**config.mk**
```make
export PLATFORM = ihp-sg13g2
export DESIGN_NAME = hall_input_conditioner
export DESIGN_NICKNAME = d
export VERILOG_FILES = /design/src/rtl/bldc_pkg.sv /design/src/rtl/hall_glitch_filter.sv /design/src/rtl/hall_input_conditioner.sv
export SDC_FILE = /design/constraint.sdc
export NUM_CORES = 1
export LEC_CHECK = 0
export BUFFER_PORTS_ARGS = -buffer_cell sg13g2_buf_2
export CELL_PAD_IN_SITES_DETAIL_PLACEMENT = 1
export CELL_PAD_IN_SITES_GLOBAL_PLACEMENT = 1
export CORE_UTILIZATION = 48
export DETAILED_ROUTE_END_ITERATION = 10
export PLACE_DENSITY_LB_ADDON = 0.08
export SLEW_MARGIN = 30
export SYNTH_ARGS = -nofsm -noshare
export SYNTH_HDL_FRONTEND = slang
export SYNTH_SLANG_ARGS = --single-unit
```
**constraint.sdc**
```tcl
create_clock -name pclk -period 1.6 [get_ports pclk]
set_clock_uncertainty 0.2 [all_clocks]
set_input_delay 0.32 -clock pclk [delete_from_list [all_inputs] [get_ports pclk]]
set_output_delay 0.32 -clock pclk [all_outputs]
set_load 0.02 [all_outputs]
```
**src/rtl/bldc_pkg.sv**
```systemverilog
// Shared BLDC definitions.
//   hall_states_t  : 3-bit hall sensor code (bit order as wired to the pins)
//   hall_fsm_t     : hall conditioner state machine encoding
//   HALL_SEQ       : six valid codes in forward commutation order
//   hall_is_valid  : 1 when a code is neither 000 nor 111
//   hall_adjacent  : 1 when nxt is the forward or reverse neighbour of prev
package bldc_pkg;

   typedef logic [2:0] hall_states_t;

   typedef enum logic [1:0] {
      IDLE  = 2'd0,
      RUN   = 2'd1,
      STALL = 2'd2
   } hall_fsm_t;

   localparam hall_states_t HALL_SEQ [6] = '{3'b001, 3'b011, 3'b010,
                                             3'b110, 3'b100, 3'b101};

   function automatic logic hall_is_valid(input hall_states_t code);
      return (code != 3'b000) && (code != 3'b111);
   endfunction

   function automatic logic hall_adjacent(input hall_states_t prev,
                                          input hall_states_t nxt);
      logic adj;
      adj = 1'b0;
      for (int i = 0; i < 6; i++) begin
         if (HALL_SEQ[3'(i)] == prev) begin
            // (i+5)%6 is the previous entry, i.e. one step in reverse
            if ((HALL_SEQ[3'((i + 1) % 6)] == nxt) ||
                (HALL_SEQ[3'((i + 5) % 6)] == nxt)) begin
               adj = 1'b1;
            end
         end
      end
      return adj;
   endfunction

endpackage

```
**src/rtl/hall_glitch_filter.sv**
```systemverilog
// Hall input synchroniser and stability filter.
// Each raw bit passes through SYNC_STAGES flops; the synchronised vector is
// accepted into hall_o only after it has differed from hall_o and held one
// value for FILTER_CYCLES consecutive cycles.
// Ports:
//   clk_i     : clock, rising edge
//   rst_ni    : asynchronous active-low reset
//   raw_i     : unsynchronised hall pins
//   hall_o    : filtered code (registered)
//   strobe_o  : one-cycle pulse in the cycle hall_o takes a new code
//   accept_o  : combinational, high in the cycle before hall_o updates
//   code_o    : code about to be accepted (valid while accept_o is high)
module hall_glitch_filter
   import bldc_pkg::*;
#(
   parameter int SYNC_STAGES   = 2,
   parameter int FILTER_CYCLES = 16
) (
   input  logic         clk_i,
   input  logic         rst_ni,
   input  hall_states_t raw_i,
   output hall_states_t hall_o,
   output logic         strobe_o,
   output logic         accept_o,
   output hall_states_t code_o
);

   localparam int              CNT_W  = $clog2(FILTER_CYCLES + 1);
   localparam logic [CNT_W-1:0] FILT_N = CNT_W'(FILTER_CYCLES);

   hall_states_t     sync_q [SYNC_STAGES];
   hall_states_t     sync_s;
   hall_states_t     cand_q, cand_d;
   hall_states_t     hall_q, hall_d;
   logic [CNT_W-1:0] cnt_q, cnt_d, cnt_inc;
   logic             strobe_q, strobe_d;
   logic             accept;

   always_comb begin
      sync_s   = sync_q[SYNC_STAGES-1];
      // A value differing from the tracked candidate restarts the count at 1
      cnt_inc  = (sync_s == cand_q) ? cnt_q + 1'b1 : CNT_W'(1);
      accept   = (sync_s != hall_q) && (cnt_inc >= FILT_N);
      cand_d   = sync_s;
      cnt_d    = cnt_inc;
      hall_d   = hall_q;
      strobe_d = 1'b0;
      if (sync_s == hall_q) begin
         cnt_d = '0;
      end else if (accept) begin
         hall_d   = sync_s;
         strobe_d = 1'b1;
         cnt_d    = '0;
      end
   end

   always_ff @(posedge clk_i or negedge rst_ni) begin
      if (!rst_ni) begin
         for (int i = 0; i < SYNC_STAGES; i++) sync_q[i] <= '0;
         cand_q   <= '0;
         hall_q   <= '0;
         cnt_q    <= '0;
         strobe_q <= 1'b0;
      end else begin
         sync_q[0] <= raw_i;
         for (int i = 1; i < SYNC_STAGES; i++) sync_q[i] <= sync_q[i-1];
         cand_q   <= cand_d;
         hall_q   <= hall_d;
         cnt_q    <= cnt_d;
         strobe_q <= strobe_d;
      end
   end

   assign hall_o   = hall_q;
   assign strobe_o = strobe_q;
   assign accept_o = accept;
   assign code_o   = sync_s;

endmodule

```
**src/rtl/hall_input_conditioner.sv**
```systemverilog
// Hall sensor input conditioner: glitch filter, commutation period
// measurement, stall detection and invalid-code flagging.
// Optional feature: define HALL_SEQ_CHECK_EN to flag non-adjacent
// commutation steps on seq_error and withhold their period_valid.
// Ports:
//   pclk         : sole clock, rising edge
//   preset_n     : asynchronous active-low reset
//   hall_raw     : unsynchronised sensor pins
//   hall_values  : filtered code for the bldc peripheral
//   edge_strobe  : one-cycle pulse on every accepted code change
//   period       : pclk cycles between the last two accepted valid edges
//   period_valid : one-cycle pulse when period is updated
//   hall_error   : level, filtered code is 000 or 111
//   stall        : level, no edge for 2^PERIOD_W-1 cycles
//   seq_error    : one-cycle pulse on a non-adjacent step
module hall_input_conditioner
   import bldc_pkg::*;
#(
   parameter int SYNC_STAGES   = 2,
   parameter int FILTER_CYCLES = 16,
   parameter int PERIOD_W      = 24
) (
   input  logic                pclk,
   input  logic                preset_n,
   input  hall_states_t        hall_raw,
   output hall_states_t        hall_values,
   output logic                edge_strobe,
   output logic [PERIOD_W-1:0] period,
   output logic                period_valid,
   output logic                hall_error,
   output logic                stall,
   output logic                seq_error
);

   localparam logic [PERIOD_W-1:0] CNT_MAX = '1;

   logic                accept;
   hall_states_t        new_code;
   logic                step_ok;
   hall_fsm_t           state_q, state_d;
   logic [PERIOD_W-1:0] cnt_q, cnt_d;
   logic [PERIOD_W-1:0] period_q, period_d;
   logic                pv_q, pv_d;
   logic                herr_q, herr_d;

   hall_glitch_filter #(
      .SYNC_STAGES   (SYNC_STAGES),
      .FILTER_CYCLES (FILTER_CYCLES)
   ) u_filter (
      .clk_i    (pclk),
      .rst_ni   (preset_n),
      .raw_i    (hall_raw),
      .hall_o   (hall_values),
      .strobe_o (edge_strobe),
      .accept_o (accept),
      .code_o   (new_code)
   );

`ifdef HALL_SEQ_CHECK_EN
   logic seq_q;

   // hall_values still holds the previous code while accept is high
   assign step_ok = hall_adjacent(hall_values, new_code);

   always_ff @(posedge pclk or negedge preset_n) begin
      if (!preset_n) seq_q <= 1'b0;
      else           seq_q <= accept && hall_is_valid(new_code) &&
                              (state_q == RUN) && !step_ok;
   end

   assign seq_error = seq_q;
`else
   assign step_ok   = 1'b1;
   assign seq_error = 1'b0;
`endif

   always_comb begin
      cnt_d    = (cnt_q == CNT_MAX) ? cnt_q : cnt_q + 1'b1;
      state_d  = state_q;
      period_d = period_q;
      pv_d     = 1'b0;
      herr_d   = herr_q;
      if (accept) begin
         cnt_d  = '0;
         herr_d = !hall_is_valid(new_code);
         if (!hall_is_valid(new_code)) begin
            state_d = IDLE;
         end else begin
            state_d = RUN;
            // Only a RUN->RUN edge measures a full, unsaturated interval;
            // counter+1 counts the edge cycle itself
            if ((state_q == RUN) && step_ok) begin
               period_d = cnt_q + 1'b1;
               pv_d     = 1'b1;
            end
         end
      end else if ((state_q == RUN) && (cnt_q >= CNT_MAX - 1'b1)) begin
         // Counter reaches its saturation value on this edge
         state_d = STALL;
      end
   end

   always_ff @(posedge pclk or negedge preset_n) begin
      if (!preset_n) begin
         state_q  <= IDLE;
         cnt_q    <= '0;
         period_q <= '0;
         pv_q     <= 1'b0;
         herr_q   <= 1'b0;
      end else begin
         state_q  <= state_d;
         cnt_q    <= cnt_d;
         period_q <= period_d;
         pv_q     <= pv_d;
         herr_q   <= herr_d;
      end
   end

   assign period       = period_q;
   assign period_valid = pv_q;
   assign hall_error   = herr_q;
   assign stall        = (state_q == STALL);

endmodule
```
* After elaboration in Yosys (flattened, before gate mapping)
Index checks and enable logic that the tools add are counted.
W data, S select, Z words.
** Operators by class
- $add $sub $neg :: 2
- Bitwise logic cells :: 1
- Order comparisons :: 2
- Equality and inequality tests :: 8
- Multiplexer cells :: 13
- Reductions and logical operators :: 8
** Operators by type and width (number)
- $mux W24 :: 2
- $add A24 B1 Y24 const B :: 1
- $eq A24 B24 Y1 const B :: 1
- $ge A24 B24 Y1 const B :: 1
- $mux W5 :: 3
- $eq A3 B3 Y1 :: 2
- $mux W1 :: 6
- $add A5 B1 Y5 const B :: 1
- $ge A5 B5 Y1 const B :: 1
- $mux W2 :: 2
- $logic_and A1 B1 Y1 :: 3
- $ne A3 B3 Y1 :: 1
- $ne A3 B3 Y1 const B :: 1
- $reduce_and A3 Y1 :: 1
- $reduce_bool A3 Y1 :: 1
- $eq A2 B1 Y1 const B :: 1
- $eq A2 B2 Y1 const B :: 1
- $ne A2 B2 Y1 const B :: 1
- $reduce_and A2 Y1 :: 1
- $reduce_bool A2 Y1 :: 1
- $logic_not A1 Y1 :: 1
- $not A1 Y1 :: 1
** Storage, ports and cells
- Input bits :: 5
- Output and inout bits :: 32
- Word-level logic and storage cells :: 45
- Register bits :: 70

* Depth between registers and ports, before layout
Gate-level depths: netlist (run 1).
- Depth in word-level cells :: 6
- Depth in mapped cells :: 7
- Gate-level depth less buffers :: 5

* Hierarchy
A second synthesis (run 1) with hierarchy kept.
** Unflattened totals
- Cells, all modules :: 277
- Area, all modules :: 5470.4 µm²
** By module, submodules not included
- hall_input_conditioner :: instances 1, cells an instance 233, area an instance 4305.6 µm², sequential area each 2547.4 µm²
- hall_glitch_filter :: instances 1, cells an instance 44, area an instance 1164.8 µm², sequential area each 832.8 µm²

* Worst setup path before layout (run 1)
OpenSTA, ideal clock, no wires.
- Kind :: register -> register
- Start point :: reg cnt_q[7]
- End point :: reg cnt_q[10]
- Required time :: 1.272 ns
- Period minus slack after synthesis :: 1.407 ns
- Setup time :: 0.128 ns
- Path buffers :: 2
- Arrival :: 1.079 ns
- Stages on the path, launching flop included :: 8
- Setup slack :: 0.193 ns
- Cells stage by stage :: dfrbpq_1 -> nand4_1 -> nor3_2 -> and3_1 -> buf_8 -> nand2_2 -> buf_8 -> a21oi_2
** On the way
- Word-level cells in the longest chain between the ends :: 3
- Elaborated cells on any way between the ends :: 5
- Those cells by class :: 1 x add/sub; 2 x eq/ne; 2 x mux
** Ends and longest elaborated chain
- from (decl) :: line hall_input_conditioner.sv:41 : logic [PERIOD_W-1:0] cnt_q, cnt_d;
- from (signal assigned) :: line hall_input_conditioner.sv:112 : cnt_q <= cnt_d;
- $add A24 B1 Y24 :: line hall_input_conditioner.sv:78 : cnt_d = (cnt_q == CNT_MAX) ? cnt_q : cnt_q + 1'b1;
- $mux W24 :: line hall_input_conditioner.sv:78
- $mux W24 :: line hall_input_conditioner.sv:83 : if (accept) begin
Several ways; a longest one is shown, not always the timed one. The select of a mux whose other input is x is not followed.
A chain may end at the register's enable or synchronous reset.

* Worst setup path in the final report (run 1)
- Start point :: reg u_filter.sync_q, in the netlist u_filter.code_o[0]
- End point :: reg period_q[21], in the netlist period[21]
** On the way
- Word-level cells in the longest chain between the ends :: 5
- Elaborated cells on any way between the ends :: 9
- Those cells by class :: 1 x order compare; 3 x eq/ne; 1 x mux; 4 x reduce/logical
** Ends and longest elaborated chain
- from (decl) :: line hall_glitch_filter.sv:31 : hall_states_t sync_q [SYNC_STAGES];
- $eq A3 B3 Y1 :: line hall_glitch_filter.sv:42 : cnt_inc = (sync_s == cand_q) ? cnt_q + 1'b1 : CNT_W'(1);
- $mux W5 :: line hall_glitch_filter.sv:42
- $ge A5 B5 Y1 :: line hall_glitch_filter.sv:43 : accept = (sync_s != hall_q) && (cnt_inc >= FILT_N);
- $logic_and A1 B1 Y1 :: line hall_glitch_filter.sv:43
- $reduce_and A3 Y1 (no source line) (*)
- to (signal assigned) :: line hall_input_conditioner.sv:113 : period_q <= period_d;
- to (decl) :: line hall_input_conditioner.sv:42 : logic [PERIOD_W-1:0] period_q, period_d;
Every way passes the cells marked *; elsewhere a longest branch is shown, timed or not.

==> results of run 1 <==
[critical path, stage by stage (launching register included)]
cell	delay (ps)
dfrbpq_2	220
xnor2_1	120
nand3_1	170
nor4_2	160
buf_2	130
buf_2	140
buf_2	130
nor2_1	40
a21oi_1	60
[flip-flops by register name (all words and copies together) (netlist names)]
| register | flops |
|---|---|
| u_filter.strobe_o | 1 |
| cnt_q | 24 |
| u_filter.code_o | 3 |
| period_valid | 1 |
| u_filter.cnt_q | 4 |
| u_filter.sync_q | 3 |
| state_q | 2 |
| period | 24 |
| u_filter.cand_q | 3 |
| u_filter.hall_o | 3 |
| hall_error | 1 |
[final timing paths]
path / cells after the start / end
min in group asynchronous: 2 / u_filter.cand_q[2]
min: 0 / u_filter.code_o[2]
max: 8 / period[21]
min reg2reg: 0 / u_filter.code_o[2]
max reg2reg: 8 / period[21]
max in group asynchronous: 3 / u_filter.cnt_q[2]
[cells in the final DEF (no fill, tap or decap), types with 2 or more instances in the layout]
cell type,n
dfrbpq_1,66
buf_2,50
nor2_1,36
a21oi_1,29
buf_1,26
xor2_1,23
a21oi_2,20
buf_8,16
inv_1,15
nand3_1,14
xnor2_1,9
nand4_1,8
and3_1,8
nand2_1,8
dlygate4sd3_1,5
nor3_2,4
mux2_1,4
buf_4,4
dfrbpq_2,3
and2_1,2
nor3_1,2
[cell families after synthesis]
| group | Yosys count |
|---|---|
| compound gates | 50 |
| xor+xnor | 32 |
| buf+inv | 17 |
| flops | 69 |
| mux | 4 |
| other cells | 1 |
| simple gates | 88 |
[power groups by stage]
stage	Sequential [W]	Combinational (W)	Clock [W]
6_report	0.00234	0.0000599	0.00125
3_3_place_gp	0.00236	0.0000502	0
3_5_place_dp	0.00236	0.0000522	0
4_1_cts	0.00234	0.0000597	0.00127
2_1_floorplan	0.00236	0.0000160	0
5_1_grt	0.00234	0.0000661	0.00136
[routing by layer]
| metal | part of all wire | routed length, um | vias up | global-route usage |
|---|---|---|---|---|
| Metal4 | 0.0049 | 44 | 0 | 0 |
| Metal3 | 0.42 | 3776 | 8 | 0.1007 |
| Metal2 | 0.57 | 5144 | 957 | 0.1735 |
| Metal1 | - | - | 1132 | - |
| Metal5 | 0 | 0 | - | 0 |
[metrics by stage]
stage | cell area (um^2) | hold slack, ps | instances | util | total power, W
2_1_floorplan | 5485 | -16.42 | 261 | - | 0.002375
3_3_place_gp | 5982 | -15.22 | 325 | 0.5501 | 0.002410
3_5_place_dp | 5982 | -11.54 | 325 | 0.5501 | 0.002413
4_1_cts | 6525 | 3.002 | 359 | 0.5999 | 0.003669
5_1_grt | 6552 | 3.671 | 360 | 0.6024 | 0.003761
6_report | 6552 | 1.144 | 360 | 0.6024 | 0.003646
[cell type report]
type,instances,area share
clock inverters,11,0.009139
clock buffers,17,0.05982
flip-flops and latches,69,0.5168
repair buffers,84,0.1171
multi-input cells,174,0.2927
tie cells,1,0.001108
inverters,4,0.003323
[what timing repair did]
| item | 4_1_cts | 5_1_grt |
|---|---|---|
| hold buffers | 5 | 0 |
| pin swaps | 1 | 2 |
| setup buffers | 1 | 1 |
| resized for setup | 1 | 5 |
| endpoints found under the setup margin | 1 | 20 |
| endpoints found under the hold margin | 5 | 0 |
==> results_dict.tcl, run 1 <==
set metrics [dict create \
    finalSetupTns_ps 0 \
    drt_iter0_markers 76 \
    synth.area.mux_share 0.01323 \
    area_growth_pct 19.45 \
    post-route-min-period_ps 1505 \
    tap-cell-count 0 \
    synth.most_common_cell "dfrbpq_1" \
    port-buffer-count 35 \
    antenna_cells 0 \
    vias 2097 \
    synth_xor_area_frac 0.08468 \
    p_int_w 0.003127 \
    finalSetupViolCount 0 \
    startpoint "u_filter.code_o[0]" \
    yosys.area_share.simple 0.1472 \
    worstSetupPathType "reg -> reg" \
    fp.dieH_um 141.9 \
    die_area_mm2 0.02013 \
    synth_commonest_cells "dfrbpq_1 (69), nor2_1 (36), a21oi_1 (29)" \
    synth_cell_types 26 \
    hold_class "reg -> reg" \
    final_hold_viol_count 0 \
    syn_area_mm2 0.005485 \
    drv_fanout 1 \
    grt.total_usage 0.06649 \
    multi_input_area_mm2 0.001918 \
    nets 356 \
    synth_area_leaders "dfrbpq_1 (62%), xor2_1 (6.1%), a21oi_2 (5.3%)" \
    required_ps 1610 \
    violations "max-fanout violations" \
    die_w_um 141.9 \
    holdCritStartpoint "u_filter.sync_q[5]" \
    outcome "finished, violations left" \
    slew_viol_final 0 \
    final.fill_count 654 \
    relSlewSlack 0.8933 \
    grt_max_degree 17 \
    synth_comb_area_leader "simple AND/OR/NAND/NOR gates" \
    post_drt_via_cell_ratio 5.825 \
    pwr-share-clk 0.342 \
    clockRootBuffer "buf_4" \
    critPathMaxFanout 8 \
    synth_flop_cell "dfrbpq_1" \
    seqCellArea_mm2 0.003386 \
    arrival_ps 1510 \
    cts_sinks 69 \
    yosysTopAreaCell "dfrbpq_1" \
    p_sw_frac 0.1422 \
    cts_buffer_depth 2 \
    clkTransAtPathRegs_ps 30 \
    power.leakage_nw 284.1 \
    synth_compound_area_frac 0.1032 \
    hpwl_um 6756 \
    p_sw_w 0.0005187 \
    cts_tree "done" \
    r2r-start "u_filter.code_o[0]" \
    grt_pass1_wl_um 14900 \
    grt.overflow.total 0 \
    max_freq_ghz 0.6645 \
    wl_per_cell_um 24.91 \
    numCtsBuffers 17 \
    antenna_left 0 \
    synth.top_cell.area_share 0.6163 \
    ys_ff_latch 69 \
    ys_warn_count 1 \
    fin_crit_sh 0.9406 \
    worstSkewPairLatency_ps 330 \
    drv_cap 0 \
    grt_pass1_vias 2336 \
    ys_seq_area_frac 0.6163 \
    ir_worst_vdd_mv 7.682 \
    endpoint_kind "register" \
    wirelength_um 8966 \
    setup_slack_ps 95.07 \
    syn_inst 261 \
    syn-num-nets 266 \
    r2r_slack_ps 100 \
    dpl_worst_slack_ps 0.1290 \
    row_count 27 \
    core_area_mm2 0.01088 \
    power_frac_seq 0.642 \
    tightest_slew_ps 267.5 \
    worst_setup_path_start_kind "register" \
    place_congestion 0.4652 \
    drc 0 \
    pin_count 37 \
    power_frac_comb 0.016 \
    synth_area_per_cell_um2 21.02 \
    rsz0062_at_grt "false" \
    powerDensity_mw_per_mm2 556.5 \
    firstDrtPassIters 4 \
    htreeDepth 4 \
    initial_core_util 0.5043 \
    antenna_found_initial 0 \
    drive_gt1_frac 0.2778 \
]
(Power assumes the default switching activity.)
==> run 2: changes to the inputs <==
ABC_AREA = 1   (was default)
CORE_UTILIZATION = 46   (was 48)
==> results_dict.tcl, run 2 <==
set metrics [dict create \
    critPathMaxFanout 3 \
    r2r-start "cnt_q[9]" \
    endpoint_kind "register" \
    pin_count 37 \
    p_sw_frac 0.1488 \
    initial_core_util 0.4766 \
    ys_ff_latch 69 \
    post-route-min-period_ps 1583 \
    hpwl_um 7812 \
    drive_gt1_frac 0.2335 \
    clockRootBuffer "buf_4" \
    place_congestion 0.4676 \
    drv_fanout 1 \
    worstReg2RegEnd "cnt_q[23]" \
    core_area_mm2 0.01153 \
    row_count 28 \
    place_inst 376 \
    r2r_slack_ps 20 \
    synth_flop_cell "dfrbpq_1" \
    final_hold_viol_count 0 \
    die_area_mm2 0.02082 \
    cts_tree "done" \
    p_int_w 0.003163 \
    antenna_left 0 \
    grt.total_usage 0.07320 \
    wl_per_cell_um 25.43 \
    cts_buffer_depth 2 \
    violations "max-fanout violations" \
    p_sw_w 0.0005528 \
    fp.dieH_um 144.3 \
    ir_worst_vdd_mv 8.601 \
    synth.most_common_cell "dfrbpq_1" \
    synth.top_cell.area_share 0.6151 \
    ys_warn_count 1 \
    cts_sinks 69 \
    syn_inst 303 \
    numCtsBuffers 17 \
    power_frac_comb 0.019 \
    slew_viol_final 0 \
    fin_crit_sh 0.9891 \
    yosysTopAreaCell "dfrbpq_1" \
    synth_area_per_cell_um2 18.14 \
    final-instance-count-excl-fill 424 \
    grt.overflow.total 0 \
    antenna_found_initial 0 \
    required_ps 1610 \
    grt_max_degree 17 \
    nets 416 \
    tap-cell-count 0 \
    antenna_cells 0 \
    area_growth_pct 26.38 \
    vias 2432 \
    die_w_um 144.3 \
    firstDrtPassIters 4 \
    outcome "finished, violations left" \
    ys_seq_area_frac 0.6151 \
    wirelength_um 10780 \
    worstSkewPairLatency_ps 330 \
    power_frac_seq 0.629 \
    most-common-layout-cells "dfrbpq_1 (63), nand2_1 (55), buf_2 (49)" \
    finalSetupTns_ps 0 \
    max_freq_ghz 0.6319 \
    power.leakage_nw 291.3 \
    port-buffer-count 35 \
    arrival_ps 1600 \
    grt_pass1_wl_um 17210 \
    synth_area_leaders "dfrbpq_1 (62%), nand2_1 (7.9%), o21ai_1 (4.3%)" \
    ff2ff_path_depth 11 \
    pwr-share-clk 0.352 \
    htreeDepth 4 \
    drt_iter0_markers 167 \
    clkTransAtPathRegs_ps 30 \
    synth_cell_types 25 \
    drc 0 \
    final_common_cell "dfrbpq_1" \
    relSlewSlack 0.9159 \
    worst_setup_path_start_kind "register" \
    rsz0062_at_grt "true" \
    worstSetupPathType "reg -> reg" \
    synth_commonest_cells "dfrbpq_1 (69), nand2_1 (60), inv_1 (33)" \
    tightest_slew_ps 210.9 \
    post_drt_via_cell_ratio 5.736 \
    hold_class "in -> async" \
    grt_pass1_vias 2682 \
    syn-num-nets 308 \
    drv_cap 0 \
    finalSetupViolCount 0 \
    powerDensity_mw_per_mm2 535.1 \
    syn_area_mm2 0.005496 \
]
==> run 2: logic make-up after synthesis <==
kind of cell | share of synthesized area
flip-flops | 0.6151
AND/OR/NAND/NOR | 0.1902
XOR/XNOR | 0.04754
buffers and inverters | 0.05381
multiplexers | 0.02971
other | 0.001321
AO/OA/AOI/OAI | 0.06240
==> run 2: routing by layer <==
metal   wire length [um]  share of wire  track usage
Metal2              5936           0.55       0.1869
Metal3              4663           0.43       0.1147
Metal4               168          0.016            0
Metal5                15         0.0014            0
==> run 2: cell type report <==
class,count,area [um^2]
clock buffers,21,420.9
multi-input cells,189,1867
tie cells,1,7.258
fillers,747,4587
clock inverters,11,59.88
flip-flops and latches,69,3391
inverters,33,186.9
repair buffers,100,1012
==> run 2: metrics by stage <==
stage,setup slack (ps),util,hold slack (ps),power [W],instance area (um^2)
after floorplan,-39.87,-,-16.42,0.002374,5503
after global placement,29.63,0.5319,-15.42,0.002414,6134
after detailed placement,-92.03,0.5319,-15.23,0.002416,6134
after CTS,-0.6420,0.5865,22.66,0.003734,6764
after global routing,-124.0,0.6023,11.57,0.003825,6946
final,17.42,0.6023,38.54,0.003716,6946
==> run 2: worst max-delay path by stage <==
stage	startpoint	to	slack, ps	cells after the start
2_1_floorplan	cnt_q[0]	cnt_q[23]	-40	9
3_3_place_gp	cnt_q[8]	cnt_q[21]	30	9
3_5_place_dp	u_filter.code_o[2]	period[17]	-90	10
4_1_cts	cnt_q[4]	period[20]	-0.6	9
5_1_grt	cnt_q[2]	cnt_q[23]	-120	11
6_report	cnt_q[9]	cnt_q[23]	20	11
==> run 2: power by group through the flow <==
stage	combinational, W	clock, W	sequential [W]
5_1_grt	0.0000763	0.00141	0.00234
6_report	0.0000691	0.00131	0.00234
3_5_place_dp	0.0000575	0	0.00236
3_3_place_gp	0.0000555	0	0.00236
2_1_floorplan	0.0000153	0	0.00236
4_1_cts	0.0000675	0.00133	0.00234
==> run 2: critical path: stages (launching register included) <==
cell,delay [ps]
dfrbpq_1,200
nand2_1,90
nor2_2,80
nand4_1,120
buf_2,120
buf_2,90
nor4_2,180
buf_2,130
nand4_1,80
nand2_1,80
nand2_1,60
nand2_1,30
==> run 2: repair_timing <==
item	in CTS	in global routing
endpoints found under the setup margin	31	48
setup buffers	3	9
pin swaps	3	15
resized for setup	10	29
hold endpoints to repair	6	0
hold buffers	6	0
==> run 3: changes to the inputs <==
ABC_AREA = default   (was 1)
CORE_UTILIZATION = 51   (was 46)
clock period = 1.9 ns   (was 1.6 ns; I/O delays follow)
==> results_dict.tcl, run 3 (synthesized netlist as in run 1, its figures left out) <==
set metrics [dict create \
    post-cts-setup-buffers 0 \
    initial_core_util 0.5208 \
    drv_fanout 1 \
    pin_count 37 \
    vias 2037 \
    relSlewSlack 0.8686 \
    place_inst 314 \
    final.fill_count 619 \
    drive_gt1_frac 0.2421 \
    grt.total_usage 0.06800 \
    area_growth_pct 16.80 \
    slew_viol_final 0 \
    nets 343 \
    worstSkewPairLatency_ps 340 \
    numCtsBuffers 17 \
    finalSetupTns_ps 0 \
    final_hold_viol_count 0 \
    clkTransAtPathRegs_ps 30 \
    tightest_slew_ps 329.4 \
    port-buffer-count 35 \
    endpoint_kind "register" \
    place_area_mm2 0.005873 \
    die_area_mm2 0.01924 \
    outcome "finished, violations left" \
    wirelength_um 8730 \
    cts_sinks 69 \
    drc 0 \
    antenna_left 0 \
    antenna_cells 0 \
    clockRootBuffer "buf_4" \
    critPathMaxFanout 7 \
    die_w_um 138.7 \
    grt_max_degree 17 \
    most-common-layout-cells "dfrbpq_1 (69), buf_2 (41), nor2_1 (36)" \
    cts_buffer_depth 2 \
    antenna_found_initial 0 \
    rsz0062_at_grt "false" \
    grt_pass1_wl_um 14490 \
    final_common_cell "dfrbpq_1" \
    worst_setup_path_start_kind "register" \
    drv_cap 0 \
    place_congestion 0.4739 \
    cts-resized-gates 0 \
    final-instance-count-excl-fill 347 \
    max_freq_ghz 0.6123 \
    fin_area_mm2 0.006407 \
    dr_wl_metal3_um 3710 \
    hold_class "reg -> reg" \
    whs_ps 1.066 \
    firstDrtPassIters 4 \
    ir_worst_vdd_mv 4.836 \
    tap-cell-count 0 \
    htreeDepth 4 \
    core_area_mm2 0.01053 \
    cts_tree "done" \
    fp.dieH_um 138.7 \
    crit_chain "nand4_1 > nor3_2 > and3_1 > nand2_2 > buf_1 > a21oi_1" \
    violations "max-fanout violations" \
    finalSetupViolCount 0 \
    worstSetupPathType "reg -> reg" \
    crit_path_top_delay_cell "dfrbpq_1" \
    post_drt_via_cell_ratio 5.870 \
    powerDensity_mw_per_mm2 480.2 \
    slowest_delay_ps 230 \
    wl_per_cell_um 25.16 \
    arrival_ps 1640 \
    dr_wl_metal4_um 26 \
    critPathTopFamily "simple AND/OR/NAND/NOR gates" \
    post-route-min-period_ps 1633 \
    fin_crit_sh 0.8596 \
    fin_util 0.6083 \
    hpwl_um 6348 \
    path_buf_inv 1 \
    required_ps 1910 \
    wl_metal2_um 4993 \
    drt_iter0_markers 112 \
    row_count 27 \
    grt_pass1_vias 2336 \
    grt.overflow.total 0 \
    power.leakage_nw 268.7 \
]
run 3: worst register-to-register path, delay by kind of cell (launching register included):
kind | cells | stage delay, ps
buffers and inverters | 1 | 200
DFF | 1 | 230
and+or+nand+nor | 4 | 770
AOI/OAI and AO/OA | 1 | 110
run 3: area by class of cell:
cell class	count	area, um^2	share of cell area
Clock buffer	17	391.9	0.06117
Timing Repair Buffer	71	635.0	0.09912
Sequential cell	69	3380	0.5276
Multi-Input combinational cell	174	1911	0.2982
Clock inverter	11	59.88	0.009346
Inverter	4	21.77	0.003398
Tie cell	1	7.258	0.001133
run 3: power breakdown:
group / switching (W) / total (W) / internal [W]
Combinational: 0.0000282 / 0.0000470 / 0.0000187
Clock: 0.000409 / 0.00106 / 0.000652
Sequential: 0.00000742 / 0.00197 / 0.00196
Total: 0.000445 / 0.00308 / 0.00263
run 3: repair_timing:
item                       in CTS  in global routing
hold endpoints to repair        5                  0
hold buffers                    5                  0
setup endpoints to repair       0                  0
run 3: worst paths after layout:
path | start | to | cells past startpoint | slack (ps)
setup / recovery | cnt_q[7] | cnt_q[3] | 6 | 270
hold / removal | u_filter.sync_q[3] | u_filter.code_o[0] | 0 | 1
setup reg to reg | cnt_q[7] | cnt_q[3] | 6 | 270
hold reg to reg | u_filter.sync_q[3] | u_filter.code_o[0] | 0 | 1
max in group asynchronous | preset_n | cnt_q[7] | 3 | 950
min in group asynchronous | preset_n | u_filter.hall_o[0] | 1 | 60
run 3: metrics by stage:
stage	power (W)	worst slack, ps
global placement	0.002027	328.2
finish	0.003076	266.8
detailed placement	0.002029	290.7
global route	0.003168	114.5
floorplan	0.002000	492.9
CTS	0.003095	251.3
run 3: layer usage:
metal	up-vias	GRT usage	part of all wire
Metal1	1118	-	-
Metal2	909	0.1745	0.57
Metal3	10	0.1061	0.42
Metal4	0	0	0.0030
Metal5	-	0	0
